### src/rtl/wb_writer.sv
// Integer register-file writeback: merges ALU results and FIFO-buffered load results into one
// registered, active-low write per cycle. Define WB_STARVE_GUARD_EN to bound load starvation.
module wb_writer #(
   parameter int DATA_W   = 32,
   parameter int IDX_W    = 5,
   parameter int LQ_DEPTH = 4
) (
   input  logic              clk,
   input  logic              rst_n,
   input  logic              alu_valid_i,
   input  logic [IDX_W-1:0]  alu_rd_i,
   input  logic [DATA_W-1:0] alu_data_i,
   input  logic              lsu_valid_i,
   output logic              lsu_ready_o,
   input  logic [IDX_W-1:0]  lsu_rd_i,
   input  logic [DATA_W-1:0] lsu_data_i,
   output logic              wen_o,
   output logic [IDX_W-1:0]  rd_idx_o,
   output logic [DATA_W-1:0] rd_wdata_o,
   output logic              busy_o,
   output logic              alu_stall_o
);

   localparam int PTR_W = $clog2(LQ_DEPTH);
   localparam int CNT_W = PTR_W + 1;
   localparam logic [CNT_W-1:0] FULL_CNT = CNT_W'(LQ_DEPTH);
   localparam logic [CNT_W-1:0] CNT_ONE  = CNT_W'(1);
   localparam logic [PTR_W-1:0] PTR_ONE  = PTR_W'(1);

   logic [IDX_W-1:0]  lq_rd_q   [LQ_DEPTH];
   logic [DATA_W-1:0] lq_data_q [LQ_DEPTH];

   logic [PTR_W-1:0]  wr_ptr_q, wr_ptr_d;
   logic [PTR_W-1:0]  rd_ptr_q, rd_ptr_d;
   logic [CNT_W-1:0]  count_q, count_d;
   logic              wen_q, wen_d;
   logic [IDX_W-1:0]  idx_q, idx_d;
   logic [DATA_W-1:0] data_q, data_d;

   logic full, empty, push, pop, alu_win;

   assign full  = (count_q == FULL_CNT);
   assign empty = (count_q == '0);

   // Ready looks only at the registered count, so a pop in this cycle does not reopen it.
   assign lsu_ready_o = rst_n & ~full;
   assign busy_o      = rst_n & ~empty;

   // Loads to x0 finish the handshake but never occupy a slot.
   assign push    = lsu_valid_i & lsu_ready_o & (lsu_rd_i != '0);
   assign alu_win = alu_valid_i & ~alu_stall_o & (alu_rd_i != '0);
   assign pop     = ~alu_win & ~empty;

`ifdef WB_STARVE_GUARD_EN
   logic [2:0] starve_q, starve_d;

   assign alu_stall_o = rst_n & (starve_q == 3'd7);

   always_comb begin
      starve_d = starve_q;
      if (empty || pop) begin
         starve_d = 3'd0;
      end else begin
         starve_d = starve_q + 3'd1;
      end
   end

   always_ff @(posedge clk) begin
      if (!rst_n) begin
         starve_q <= 3'd0;
      end else begin
         starve_q <= starve_d;
      end
   end
`else
   assign alu_stall_o = 1'b0;
`endif

   always_comb begin
      wr_ptr_d = wr_ptr_q;
      rd_ptr_d = rd_ptr_q;
      count_d  = count_q;
      wen_d    = 1'b1;
      idx_d    = idx_q;
      data_d   = data_q;

      if (push) begin
         wr_ptr_d = wr_ptr_q + PTR_ONE;
      end
      if (pop) begin
         rd_ptr_d = rd_ptr_q + PTR_ONE;
      end

      case ({push, pop})
         2'b10:   count_d = count_q + CNT_ONE;
         2'b01:   count_d = count_q - CNT_ONE;
         default: count_d = count_q;
      endcase

      if (alu_win) begin
         wen_d  = 1'b0;
         idx_d  = alu_rd_i;
         data_d = alu_data_i;
      end else if (pop) begin
         wen_d  = 1'b0;
         idx_d  = lq_rd_q[rd_ptr_q];
         data_d = lq_data_q[rd_ptr_q];
      end
   end

   always_ff @(posedge clk) begin
      if (!rst_n) begin
         wr_ptr_q <= '0;
         rd_ptr_q <= '0;
         count_q  <= '0;
         wen_q    <= 1'b1;
         idx_q    <= '0;
         data_q   <= '0;
      end else begin
         wr_ptr_q <= wr_ptr_d;
         rd_ptr_q <= rd_ptr_d;
         count_q  <= count_d;
         wen_q    <= wen_d;
         idx_q    <= idx_d;
         data_q   <= data_d;
      end
   end

   // Payload storage needs no reset: a slot is only read after it has been written.
   always_ff @(posedge clk) begin
      if (push) begin
         lq_rd_q[wr_ptr_q]   <= lsu_rd_i;
         lq_data_q[wr_ptr_q] <= lsu_data_i;
      end
   end

   assign wen_o      = wen_q;
   assign rd_idx_o   = idx_q;
   assign rd_wdata_o = data_q;

endmodule

### config.mk
export PLATFORM = asap7
export DESIGN_NAME = wb_writer
export DESIGN_NICKNAME = d
export VERILOG_FILES = /design/src/rtl/wb_writer.sv
export SDC_FILE = /design/constraint.sdc
export NUM_CORES = 1
export LEC_CHECK = 0
export BUFFER_PORTS_ARGS = -buffer_cell BUFx2_ASAP7_75t_R
export CAP_MARGIN = 30
export CORE_MARGIN = 1.2
export CORE_UTILIZATION = 45
export CORNER = TC
export CTS_BUF_LIST = BUFx4_ASAP7_75t_R
export CTS_CLUSTER_SIZE = 8
export DETAILED_ROUTE_END_ITERATION = 12
export GPL_ROUTABILITY_DRIVEN = 1
export HOLD_SLACK_MARGIN = 15.0
export PLACE_DENSITY = 0.7
export SLEW_MARGIN = 20
export SYNTH_ARGS = -nofsm -noshare
export SYNTH_HDL_FRONTEND = slang
export SYNTH_SLANG_ARGS = --single-unit
### constraint.sdc
# times in ps, capacitances in fF
create_clock -name clk -period 367 [get_ports clk]
set_input_delay 55.05 -clock clk [delete_from_list [all_inputs] [get_ports clk]]
set_output_delay 55.05 -clock clk [all_outputs]
set_load 2 [all_outputs]
After elaboration in Yosys (flattened, before gate mapping)
Memory sizes are Yosys's and may differ from the RTL's. A register that Yosys moved wholly into a read port is not among the register bits.
Cells that the tools add are included.
- output and inout port bits: 41
- memory bits (read-only): 0
- bits in latches: 0
- memories: 2
- input bits: 78
- logic and storage cells: 42
- bits in writable memories: 148
- register bits after elaboration: 45
- $add $sub $neg: 4
- multiply operators: 0
- shift operators: 0
- equality and inequality tests: 3
- divide/modulo/power cells: 0
- multiplexer cells: 13
- reductions and logical operators: 5
- order comparisons: 0
- bitwise gates (word level): 9
- memory list (memory ; depth ; width ; rd ports ; clocked after memory_dff ; write ports ; line ; text):
    lq_data_q ; 4 ; 32 ; 1 ; 1 ; 1 ; 31 ; logic [DATA_W-1:0] lq_data_q [LQ_DEPTH];
    lq_rd_q ; 4 ; 5 ; 1 ; 1 ; 1 ; 30 ; logic [IDX_W-1:0] lq_rd_q [LQ_DEPTH];
- operators with widths (cell ; number):
    2-to-1 mux 32 bit ; 2
    2-to-1 mux 5 bit ; 2
    nonzero test 5 bit ; 2
    2-to-1 mux 2 bit ; 4
    AND 1 bit ; 6
    case mux 3 bit (2 select lines) ; 1
    adder 2 x 1 -> 2 bit, second input constant ; 2
    2-to-1 mux 1 bit ; 4
    nonzero test 2 bit ; 2
    adder 3 x 1 -> 3 bit, second input constant ; 1
    equality test 3 bit, second input constant ; 1
    zero test 3 bit ; 1
    NOT 1 bit ; 3
    subtractor 3 x 1 -> 3 bit, second input constant ; 1
    equality test 2 x 1 -> 1 bit, second input constant ; 1
    equality test 2 bit, second input constant ; 1

Longest topological paths before layout
Gate-level depths: netlist of run 1.
- word-level depth: 7
- depth in mapped cells: 8
- mapped depth without buffers: 5

Worst setup path after synthesis of run 1
OpenSTA, ideal clock, no wires.
- kind: input to register
- start: input lsu_rd_i[4]
- end: memory lq_data_q[1][12]
- arrival time: 261.6 ps
- path buffers: 3
- required time: 349.8 ps
- stages: 8
- setup time: 17.2 ps
- slack: 88.1 ps
- cell sequence: OR5x1 OA211x2 BUFx6f AND3x2 BUFx6f BUFx6f NOR2x1 AO21x2
- longest elaborated chain between the ends: 4
- ends and longest elaborated chain (item ; line ; text):
    from (decl) ; 15 ; input logic [IDX_W-1:0] lsu_rd_i,
    nonzero test 5 bit ; 50 ; assign push = lsu_valid_i & lsu_ready_o & (lsu_rd_i != '0);
    AND 1 bit ; 50 ;
    2-to-1 mux 1 bit ; 131 ; if (push) begin
    2-to-1 mux 1 bit (implied by the code) ; 133 ; lq_data_q[wr_ptr_q] <= lsu_data_i;
    to (decl) ; 31 ;
Every way passes these cells.

Worst setup path in the final report of run 1
- start: register count_q[2]
- end: output busy_o
- longest elaborated chain between the ends: 3
- ends and longest elaborated chain (item ; line ; text):
    from (decl) ; 35 ; logic [CNT_W-1:0] count_q, count_d;
    from (signal assigned) ; 122 ; count_q <= count_d;
    zero test 3 bit ; 43 ; assign empty = (count_q == '0);
    NOT 1 bit ; 47 ; assign busy_o = rst_n & ~empty;
    AND 1 bit ; 47 ;
    to (decl) ; 20 ; output logic busy_o,
Every way passes these cells.

==> out/summary.txt, run 1 <==
Clk Latency, worst-skew pair: 80 ps
Clock Pin Slew Worst Setup and Hold Paths: 29 ps
Final Setup Violations: 0
Gr usage total: 0.0843
Core footprint: 286 um2
Critical path origin: count_q[2]$_SDFFE_PN0P_
Final Instance Count excl. Fillers: 1370
Worst r2r path cells: 5
Crit end category: output port
Vias: 9322
Die W: 19.5 um
Mapped Area: 132 um2
VDD IR max: 4.07 mV
Cell Area, Placed: 138 um2
Number of buffers created by CTS: 17
Crit path arrival time: 280 ps
Area grow syn2layout: 13.7%
CP Max Fanout: 12
Post-Syn Area per Cell: 0.128 um2
Clock Root Buffer: BUFx4
Largest net degree at the start of global routing: 85
Final worst-path cycle share: 0.913
R2R setup slack: 54 ps
Clk sinks: 195
WHS Endpoint: rd_idx_o[2]$_SDFFE_PN0P_
Final WL: 2.67 mm
ANT nets after route: 0
PwrDens: 14300 nW/um2
YS warnings: 1
H-tree levels: 4
Hold_ws: 19.8 ps
RSZ-0062 raised after global routing: no
Top cells by area, synth: DFFHQNx1, NOR2x1, OA211x2
WS Path Type: reg2out
Vias in the first global route: 8568
Share of the yosys chip area belonging to registers: 0.432
Initial Utilization: 0.461
Fin nets: 1311
Share of the synthesized area in the top cell type: 0.432
Antenna Cells: 0
Cell Count Post-Placement: 1215
Wire length of the first global-routing pass: 4.19 mm
Port Buffer Count: 117
Top-count cell post-synth: DFFHQNx1
Async SR Flop Fraction: 0
Pre-Repair DR Iteration Count: 4
Yosys reg bits: 195
Mapped Cells: 1031
Final setup TNS: 0 ps
Worst EP required: 312 ps
Cell Rows: 62
Final Max Tran Viols: 0
CP startpoint kind: flip-flop
Grt ovf: 0
Hold depth: 3
Final Core Density: 0.524
Max-cap check violation count: 0
Worst-Margin Slew: 148 ps
Run status: complete, no violations
Clk_skew: 6.48 ps
Reg-to-reg endpoint: rd_wdata_o[23]$_SDFFE_PN0P_
Share of layout cells above drive strength 1: 0.417
Worst hold-check path type: in2reg
Syn Nets: 1109
Die area: 381 um2
Hold-fix buffers, CTS: 109
Synth top cells by count: DFFHQNx1, NOR2x1, INVx1, OA211x2, AO21x1
Max clock buf depth: 2
DRT iter0 DRCs: 189
Fin crit period: 335 ps
Dpl hpwl: 1.72 mm
DR WL/cell: 1.95 um
Hold Vio Cnt, Final: 0
Synth area leader: DFFHQNx1
Highest Clock Rate: 2980 MHz
DRC viols: 0
Static leakage: 0.126 uW
Via/cell ratio: 6.80
Top FF cell, synth: DFFHQNx1
TritonCTS clock tree: done
Post-CTS sizing: 0
Slew margin rel.: 0.537
Final instance area: 150 um2
Hold path start: alu_rd_i[2]
Cell variety after synth: 26
I/O pins: 119
Die Ht: 19.5 um
Post-CTS setup buffer count: 0
Routability cong.: 0.539
-- critical path, stage by stage (launching register included) --
cell and delay (ps):
DFFHQNx1 72, AND3x1 45, INVx2 29, AND2x2 30, BUFx2 22
-- power breakdown --
part / total [uW] / switching (uW) / internal [uW]
combinational: 749 / 309 / 440
sequential: 1050 / 125 / 929
clock: 334 / 216 / 119
-- metrics by stage --
stage | total power [uW] | setup slack, ps
after floorplan | 1710 | 88.1
final | 2140 | 31.9
after global placement | 1800 | 36.4
after global routing | 2210 | 17.3
after detailed placement | 1810 | 32.6
after CTS | 2140 | 28.0
-- flip-flops by register name (all words and copies together) (netlist names), named ones only --
register / flops
lq_rd_q: 20
count_q: 3
wr_ptr_q: 2
lq_data_q: 128
rd_idx_o: 5
wen_o: 1
rd_wdata_o: 32
rd_ptr_q: 2
-- metal layers --
layer / global-route usage / vias up / routed length, um
M5: 0.0220 / 0 / 71
M4: 0.0220 / 86 / 185
M1: - / 3817 / -
M3: 0.171 / 398 / 1310
M7: 0 / - / 0
M2: 0.195 / 5021 / 1100
M6: 0 / 0 / 0
-- worst max path at each step --
stage | endpoint | slack [ps] | cells past startpoint
floorplan | lq_data_q[1][12]$_DFFE_PP_ | 88 | 8
global placement | lq_data_q[3][15]$_DFFE_PP_ | 36 | 7
detailed placement | lq_data_q[3][15]$_DFFE_PP_ | 33 | 7
CTS | busy_o | 28 | 4
global route | busy_o | 17 | 4
finish | busy_o | 32 | 4
-- kinds of logic after synthesis --
| family | after synthesis | share of synthesized area |
|---|---|---|
| buffers and inverters | 200 | 0.106 |
| other | 1 | 0.000332 |
| AOI/OAI and AO/OA | 305 | 0.239 |
| xor gates and xnor gates | 5 | 0.00609 |
| and+or+nand+nor | 325 | 0.217 |
| DFF | 195 | 0.432 |
-- placed cells by master, fill, tap and decap left out, types with 2 or more instances in the layout --
cell	netlist	final
NAND2x1	80	80
BUFx4	0	22
BUFx3	12	16
BUFx2	52	240
INVx3	0	3
AND3x2	4	4
INVx2	0	4
INVx1	118	117
OR5x1	3	3
AND2x2	13	13
AO32x1	3	3
DFFHQNx1	195	194
OA21x2	38	38
INVx4	0	2
AO21x2	49	49
XNOR2x2	4	4
BUFx6f	4	9
OAI21x1	2	2
AND3x1	37	37
OA211x2	111	111
OR3x1	38	38
NOR2x1	149	149
AO21x1	100	100
-- area by class of cell --
cell class              instances  area [um2]
multi-input cells             635        60.8
inverters                     118        5.18
repair buffers                265        20.2
clock inverters                10       0.787
tie cells                       1      0.0437
fillers                      1497         136
clock buffers                  22        2.25
flip-flops and latches        195        56.9
well taps                     124        3.62
(Power assumes the default switching activity.)
==> run 2: changes to the inputs <==
Settings changed: CORE_UTILIZATION 45 to 35, PLACE_DENSITY 0.7 to 0.58, SLEW_MARGIN 20 to 10.
==> out/summary.txt, run 2 (synthesized netlist as in run 1, its figures left out) <==
Dpl hpwl: 1.89 mm (was 1.72 mm)
Hold Vio Cnt, Final: 0 (unchanged)
Cell Area, Placed: 139 um2 (was 138 um2)
Grt ovf: 0 (unchanged)
GRT M3 Usage: 0.145 (was 0.171)
Most frequent cells in the layout: BUFx2, DFFHQNx1, NOR2x1 (unchanged)
Multi-input combinational cell area: 60.8 um2 (unchanged)
VDD IR max: 4.10 mV (was 4.07 mV)
Crit end category: output port (unchanged)
Worst EP required: 312 ps (about the same)
RSZ-0062 raised after global routing: no (unchanged)
Final WL: 2.93 mm (was 2.67 mm)
Slew margin rel.: 0.491 (was 0.537)
Routing usage on M2: 0.175 (was 0.195)
WS Path Type: reg2out (unchanged)
Max incr delay on CP: 72 ps (about the same)
Worst Slack Setup Final: 36.7 ps (was 31.9 ps)
Static leakage: 0.127 uW (was 0.126 uW)
M4 Routed Length: 173 um (was 185 um)
WL M2: 1.30 mm (was 1.10 mm)
Port Buffer Count: 117 (unchanged)
Clk Latency, worst-skew pair: 79 ps (was 80 ps)
Final Max Tran Viols: 0 (unchanged)
Initial Utilization: 0.355 (was 0.461)
Fin crit period: 330 ps (was 335 ps)
R2R setup slack: 37 ps (was 54 ps)
Die Ht: 21.8 um (was 19.5 um)
Gr usage total: 0.0736 (was 0.0843)
CP top delay family: simple AND/OR/NAND/NOR gates (unchanged)
Final setup TNS: 0 ps (unchanged)
Max-cap check violation count: 0 (unchanged)
Highest Clock Rate: 3030 MHz (was 2980 MHz)
TritonCTS clock tree: done (unchanged)
DRT iter0 DRCs: 187 (was 189)
Commonest non-fill, non-tap cell in the layout: BUFx2 (unchanged)
Crit path arrival time: 275 ps (was 280 ps)
Most used routing layer: M2 (unchanged)
Clock Root Buffer: BUFx4 (unchanged)
Largest net degree at the start of global routing: 93 (was 85)
Die area: 475 um2 (was 381 um2)
Share of layout cells above drive strength 1: 0.421 (was 0.417)
Vias: 9347 (was 9322)
H-tree levels: 4 (unchanged)
Critical path origin: count_q[2]$_SDFFE_PN0P_ (unchanged)
Cell Rows: 71 (was 62)
M3 routed WL: 1.37 mm (was 1.31 mm)
Clk_skew: 6.52 ps (was 6.48 ps)
Fin nets: 1320 (was 1311)
Final worst-path cycle share: 0.900 (was 0.913)
Worst-Margin Slew: 163 ps (was 148 ps)
Core footprint: 371 um2 (was 286 um2)
CP max stage cell: DFFHQNx1 (unchanged)
Final Setup Violations: 0 (unchanged)
Pre-Repair DR Iteration Count: 4 (unchanged)
Wire length of the first global-routing pass: 4.47 mm (was 4.19 mm)
Max reg flops: 128 (unchanged)
Vias in the first global route: 8545 (was 8568)
CP Buf/Inv Count: 2 (unchanged)
DR WL/cell: 2.10 um (was 1.95 um)
CP cell instances: AND3x1 -> INVx2 -> AND2x2 -> BUFx2 (unchanged)
Clk sinks: 195 (unchanged)
I/O pins: 119 (unchanged)
Clock Pin Slew Worst Setup and Hold Paths: 30 ps (was 29 ps)
DP Worst Slack: 27.0 ps (was 32.6 ps)
Final Instance Count excl. Fillers: 1396 (was 1370)
Run status: complete, no violations (unchanged)
Cell Count Post-Placement: 1234 (was 1215)
Worst hold-check path type: in2reg (unchanged)
Area grow syn2layout: 14.9% (was 13.7%)
DRC viols: 0 (unchanged)
Register area: 56.9 um2 (unchanged)
Fill cells: 1924 (was 1497)
CP Max Fanout: 13 (was 12)
Most flop-heavy register: lq_data_q (unchanged)
Die W: 21.8 um (was 19.5 um)
ANT nets after route: 0 (unchanged)
Hold path start: lsu_rd_i[0] (was alu_rd_i[2])
Antenna Cells: 0 (unchanged)
Max clock buf depth: 2 (unchanged)
Number of buffers created by CTS: 17 (unchanged)
PwrDens: 14100 nW/um2 (was 14300 nW/um2)
Via/cell ratio: 6.70 (was 6.80)
Post-CTS setup buffer count: 0 (unchanged)
CP startpoint kind: flip-flop (unchanged)
Routability cong.: 0.519 (was 0.539)
Final instance area: 151 um2 (was 150 um2)
Grt M4 use: 0.0201 (was 0.0220)
[run 2: path summary, 6_finish.rpt]
path,depth (start not counted),to
worst max-delay path,4,busy_o
worst min-delay path,3,lq_rd_q[3][0]$_DFFE_PP_
worst max register to register,5,rd_wdata_o[28]$_SDFFE_PN0P_
worst min register to register,2,flip-flop
[run 2: power breakdown]
part           leakage, uW  internal (uW)  switching, uW
logic               0.0799            442            311
registers           0.0442            929            124
clock network      0.00335            114            216
[run 2: timing repair]
action                                 4_1_cts  5_1_grt
gates resized for setup                      0        0
endpoints found under the hold margin      182       24
hold buffers                               120       11
[run 2: worst reg2reg max path, stage by stage, from the launching register on]
cell,delay (ps)
DFFHQNx3,77
BUFx10,45
OA211x2,110
OR3x1,33
OA211x2,39
OA21x2,24
[run 2: layout make-up]
cell class,instances,area share
tie cells,1,0.000289
repair buffers,274,0.141
inverters,118,0.0342
multi-input cells,635,0.402
well taps,142,0.0274
clock inverters,10,0.00511
flip-flops and latches,195,0.376
clock buffers,21,0.0142
[run 2: per-layer routing]
metal,up-vias,part of all wire
M1,3834,-
M2,5080,0.44
M3,362,0.47
M4,71,0.059
M5,0,0.028
M6,0,0
M7,-,0
[run 2: metrics by stage]
| stage | utilization | hold slack (ps) | total power [uW] |
|---|---|---|---|
| 3_3_place_gp | 0.375 | 67.8 | 1810 |
| 6_report | 0.408 | 19.9 | 2140 |
| 4_1_cts | 0.406 | 15.0 | 2150 |
| 2_1_floorplan | - | 63.2 | 1710 |
| 5_1_grt | 0.408 | 15.3 | 2220 |
| 3_5_place_dp | 0.375 | 68.7 | 1810 |
==> run 3: changes to the inputs <==
Settings changed: PLACE_DENSITY 0.58 to not set.
==> out/summary.txt, run 3 (synthesized netlist as in run 1, its figures left out) <==
Fill cells: 1945 (was 1924)
Worst-Margin Slew: 156 ps (was 163 ps)
Routability cong.: 0.521 (was 0.519)
Area grow syn2layout: 14.6% (was 14.9%)
Clk sinks: 195 (unchanged)
Clk Latency, worst-skew pair: 81 ps (was 79 ps)
Final Max Tran Viols: 0 (unchanged)
Register area: 56.9 um2 (unchanged)
Hold_ws: 21.6 ps (was 19.9 ps)
Most frequent cells in the layout: BUFx2, DFFHQNx1, NOR2x1 (unchanged)
TritonCTS clock tree: done (unchanged)
CP cell instances: AND3x1 -> INVx2 -> AND2x2 -> BUFx2 (unchanged)
Clock Pin Slew Worst Setup and Hold Paths: 30 ps (about the same)
Most flop-heavy register: lq_data_q (unchanged)
Wire length of the first global-routing pass: 4.45 mm (was 4.47 mm)
Crit end category: output port (unchanged)
Commonest non-fill, non-tap cell in the layout: BUFx2 (unchanged)
Highest Clock Rate: 2870 MHz (was 3030 MHz)
CP top delay family: simple AND/OR/NAND/NOR gates (unchanged)
Reg-to-reg endpoint: rd_wdata_o[26]$_SDFFE_PN0P_ (was rd_wdata_o[28]$_SDFFE_PN0P_)
Port Buffer Count: 117 (unchanged)
Die Ht: 21.8 um (unchanged)
Run status: complete, no violations (unchanged)
ANT nets after route: 0 (unchanged)
Final worst-path cycle share: 0.951 (was 0.900)
I/O pins: 119 (unchanged)
PwrDens: 14200 nW/um2 (was 14100 nW/um2)
Post-CTS setup buffer count: 0 (unchanged)
Hold depth: 3 (unchanged)
Initial Utilization: 0.355 (unchanged)
WHS Endpoint: lq_rd_q[0][3]$_DFFE_PP_ (was lq_rd_q[3][0]$_DFFE_PP_)
Critical path origin: count_q[2]$_SDFFE_PN0P_ (unchanged)
Worst hold-check path type: in2reg (unchanged)
Gr usage total: 0.0731 (was 0.0736)
DRC viols: 0 (unchanged)
Hold path start: lsu_rd_i[3] (was lsu_rd_i[0])
Max reg flops: 128 (unchanged)
Max clock buf depth: 2 (unchanged)
WS Path Type: reg2out (unchanged)
Largest net degree at the start of global routing: 93 (unchanged)
Fin crit period: 349 ps (was 330 ps)
Grt ovf: 0 (unchanged)
Final instance area: 151 um2 (about the same)
Final setup TNS: 0 ps (unchanged)
Cell Rows: 71 (unchanged)
RSZ-0062 raised after global routing: no (unchanged)
DR WL/cell: 2.06 um (was 2.10 um)
R2R setup slack: 48 ps (was 37 ps)
H-tree levels: 4 (unchanged)
Fin nets: 1312 (was 1320)
Crit path arrival time: 294 ps (was 275 ps)
Number of buffers created by CTS: 17 (unchanged)
Share of layout cells above drive strength 1: 0.418 (was 0.421)
Worst EP required: 312 ps (about the same)
CP startpoint kind: flip-flop (unchanged)
Core footprint: 371 um2 (unchanged)
Slew margin rel.: 0.513 (was 0.491)
Clock Root Buffer: BUFx4 (unchanged)
Antenna Cells: 0 (unchanged)
Vias: 9243 (was 9347)
DRT iter0 DRCs: 177 (was 187)
Max incr delay on CP: 73 ps (was 72 ps)
Vias in the first global route: 8499 (was 8545)
Die area: 475 um2 (unchanged)
Pre-Repair DR Iteration Count: 4 (unchanged)
Final WL: 2.87 mm (was 2.93 mm)
Post-CTS sizing: 0 (unchanged)
Dpl hpwl: 1.88 mm (was 1.89 mm)
Via/cell ratio: 6.65 (was 6.70)
Multi-input combinational cell area: 60.8 um2 (unchanged)
Die W: 21.8 um (unchanged)
Worst r2r path cells: 5 (unchanged)
CP max stage cell: DFFHQNx1 (unchanged)
Cell Area, Placed: 139 um2 (about the same)
CP Buf/Inv Count: 2 (unchanged)
Static leakage: 0.127 uW (about the same)
Final Setup Violations: 0 (unchanged)
VDD IR max: 3.58 mV (was 4.10 mV)
CP Max Fanout: 18 (was 13)
Max-cap check violation count: 0 (unchanged)
Hold-fix buffers, CTS: 119 (was 120)
Hold Vio Cnt, Final: 0 (unchanged)
Clk_skew: 6.79 ps (was 6.52 ps)
## run 3: cell count changes in the layout (fill, tap and decap cells not counted)
| cell | before | now |
|---|---|---|
| INVx4 | 2 | 0 |
| BUFx6f | 15 | 13 |
| BUFx4 | 21 | 19 |
| BUFx2 | 248 | 239 |
| INVx2 | 6 | 4 |
| CKINVDCx5p33 | 0 | 1 |
| INVx3 | 0 | 4 |
| INVx5 | 3 | 5 |
| BUFx3 | 10 | 13 |
## run 3: per-layer routing
layer	up-vias	GRT usage	wire [um]	part of all wire
M7	-	0	0	0
M6	0	0	0	0
M5	0	0.0177	71	0.025
M4	76	0.0218	178	0.062
M3	362	0.144	1350	0.47
M2	4986	0.172	1270	0.44
M1	3819	-	-	-
## run 3: worst max path at each step
stage / slack (ps) / end / cells past startpoint
after floorplan: 88 / lq_data_q[1][12]$_DFFE_PP_ / 8
after global placement: 33 / lq_data_q[0][23]$_DFFE_PP_ / 7
after detailed placement: 28 / lq_data_q[0][23]$_DFFE_PP_ / 7
after CTS: 16 / busy_o / 4
after global routing: 5 / busy_o / 4
final: 18 / busy_o / 4
## run 3: cell type report
class / count / share of cell area
clock buffer: 19 / 0.0128
inverter: 118 / 0.0343
multi-input combinational: 635 / 0.403
sequential: 195 / 0.377
tie: 1 / 0.000290
timing repair buffer: 266 / 0.137
tap: 142 / 0.0274
clock inverter: 13 / 0.00859
## run 3: report_power, final
| part | total, uW | internal, uW | switching [uW] |
|---|---|---|---|
| clock network | 339 | 110 | 229 |
| registers | 1050 | 928 | 125 |
| logic | 750 | 441 | 309 |
| total | 2140 | 1480 | 663 |
## run 3: through the flow
stage,setup slack [ps],util,total power (uW),std cells
2_1_floorplan,88.1,-,1710,1031
3_3_place_gp,32.6,0.375,1810,1235
3_5_place_dp,27.8,0.375,1810,1235
4_1_cts,16.0,0.407,2160,1386
5_1_grt,5.11,0.407,2220,1389
6_report,18.1,0.407,2140,1389
## run 3: tightest hold or removal path, delay by kind of cell
family | cells | cell delay [ps]
buffers and inverters | 2 | 39
AOI/OAI and AO/OA | 1 | 23
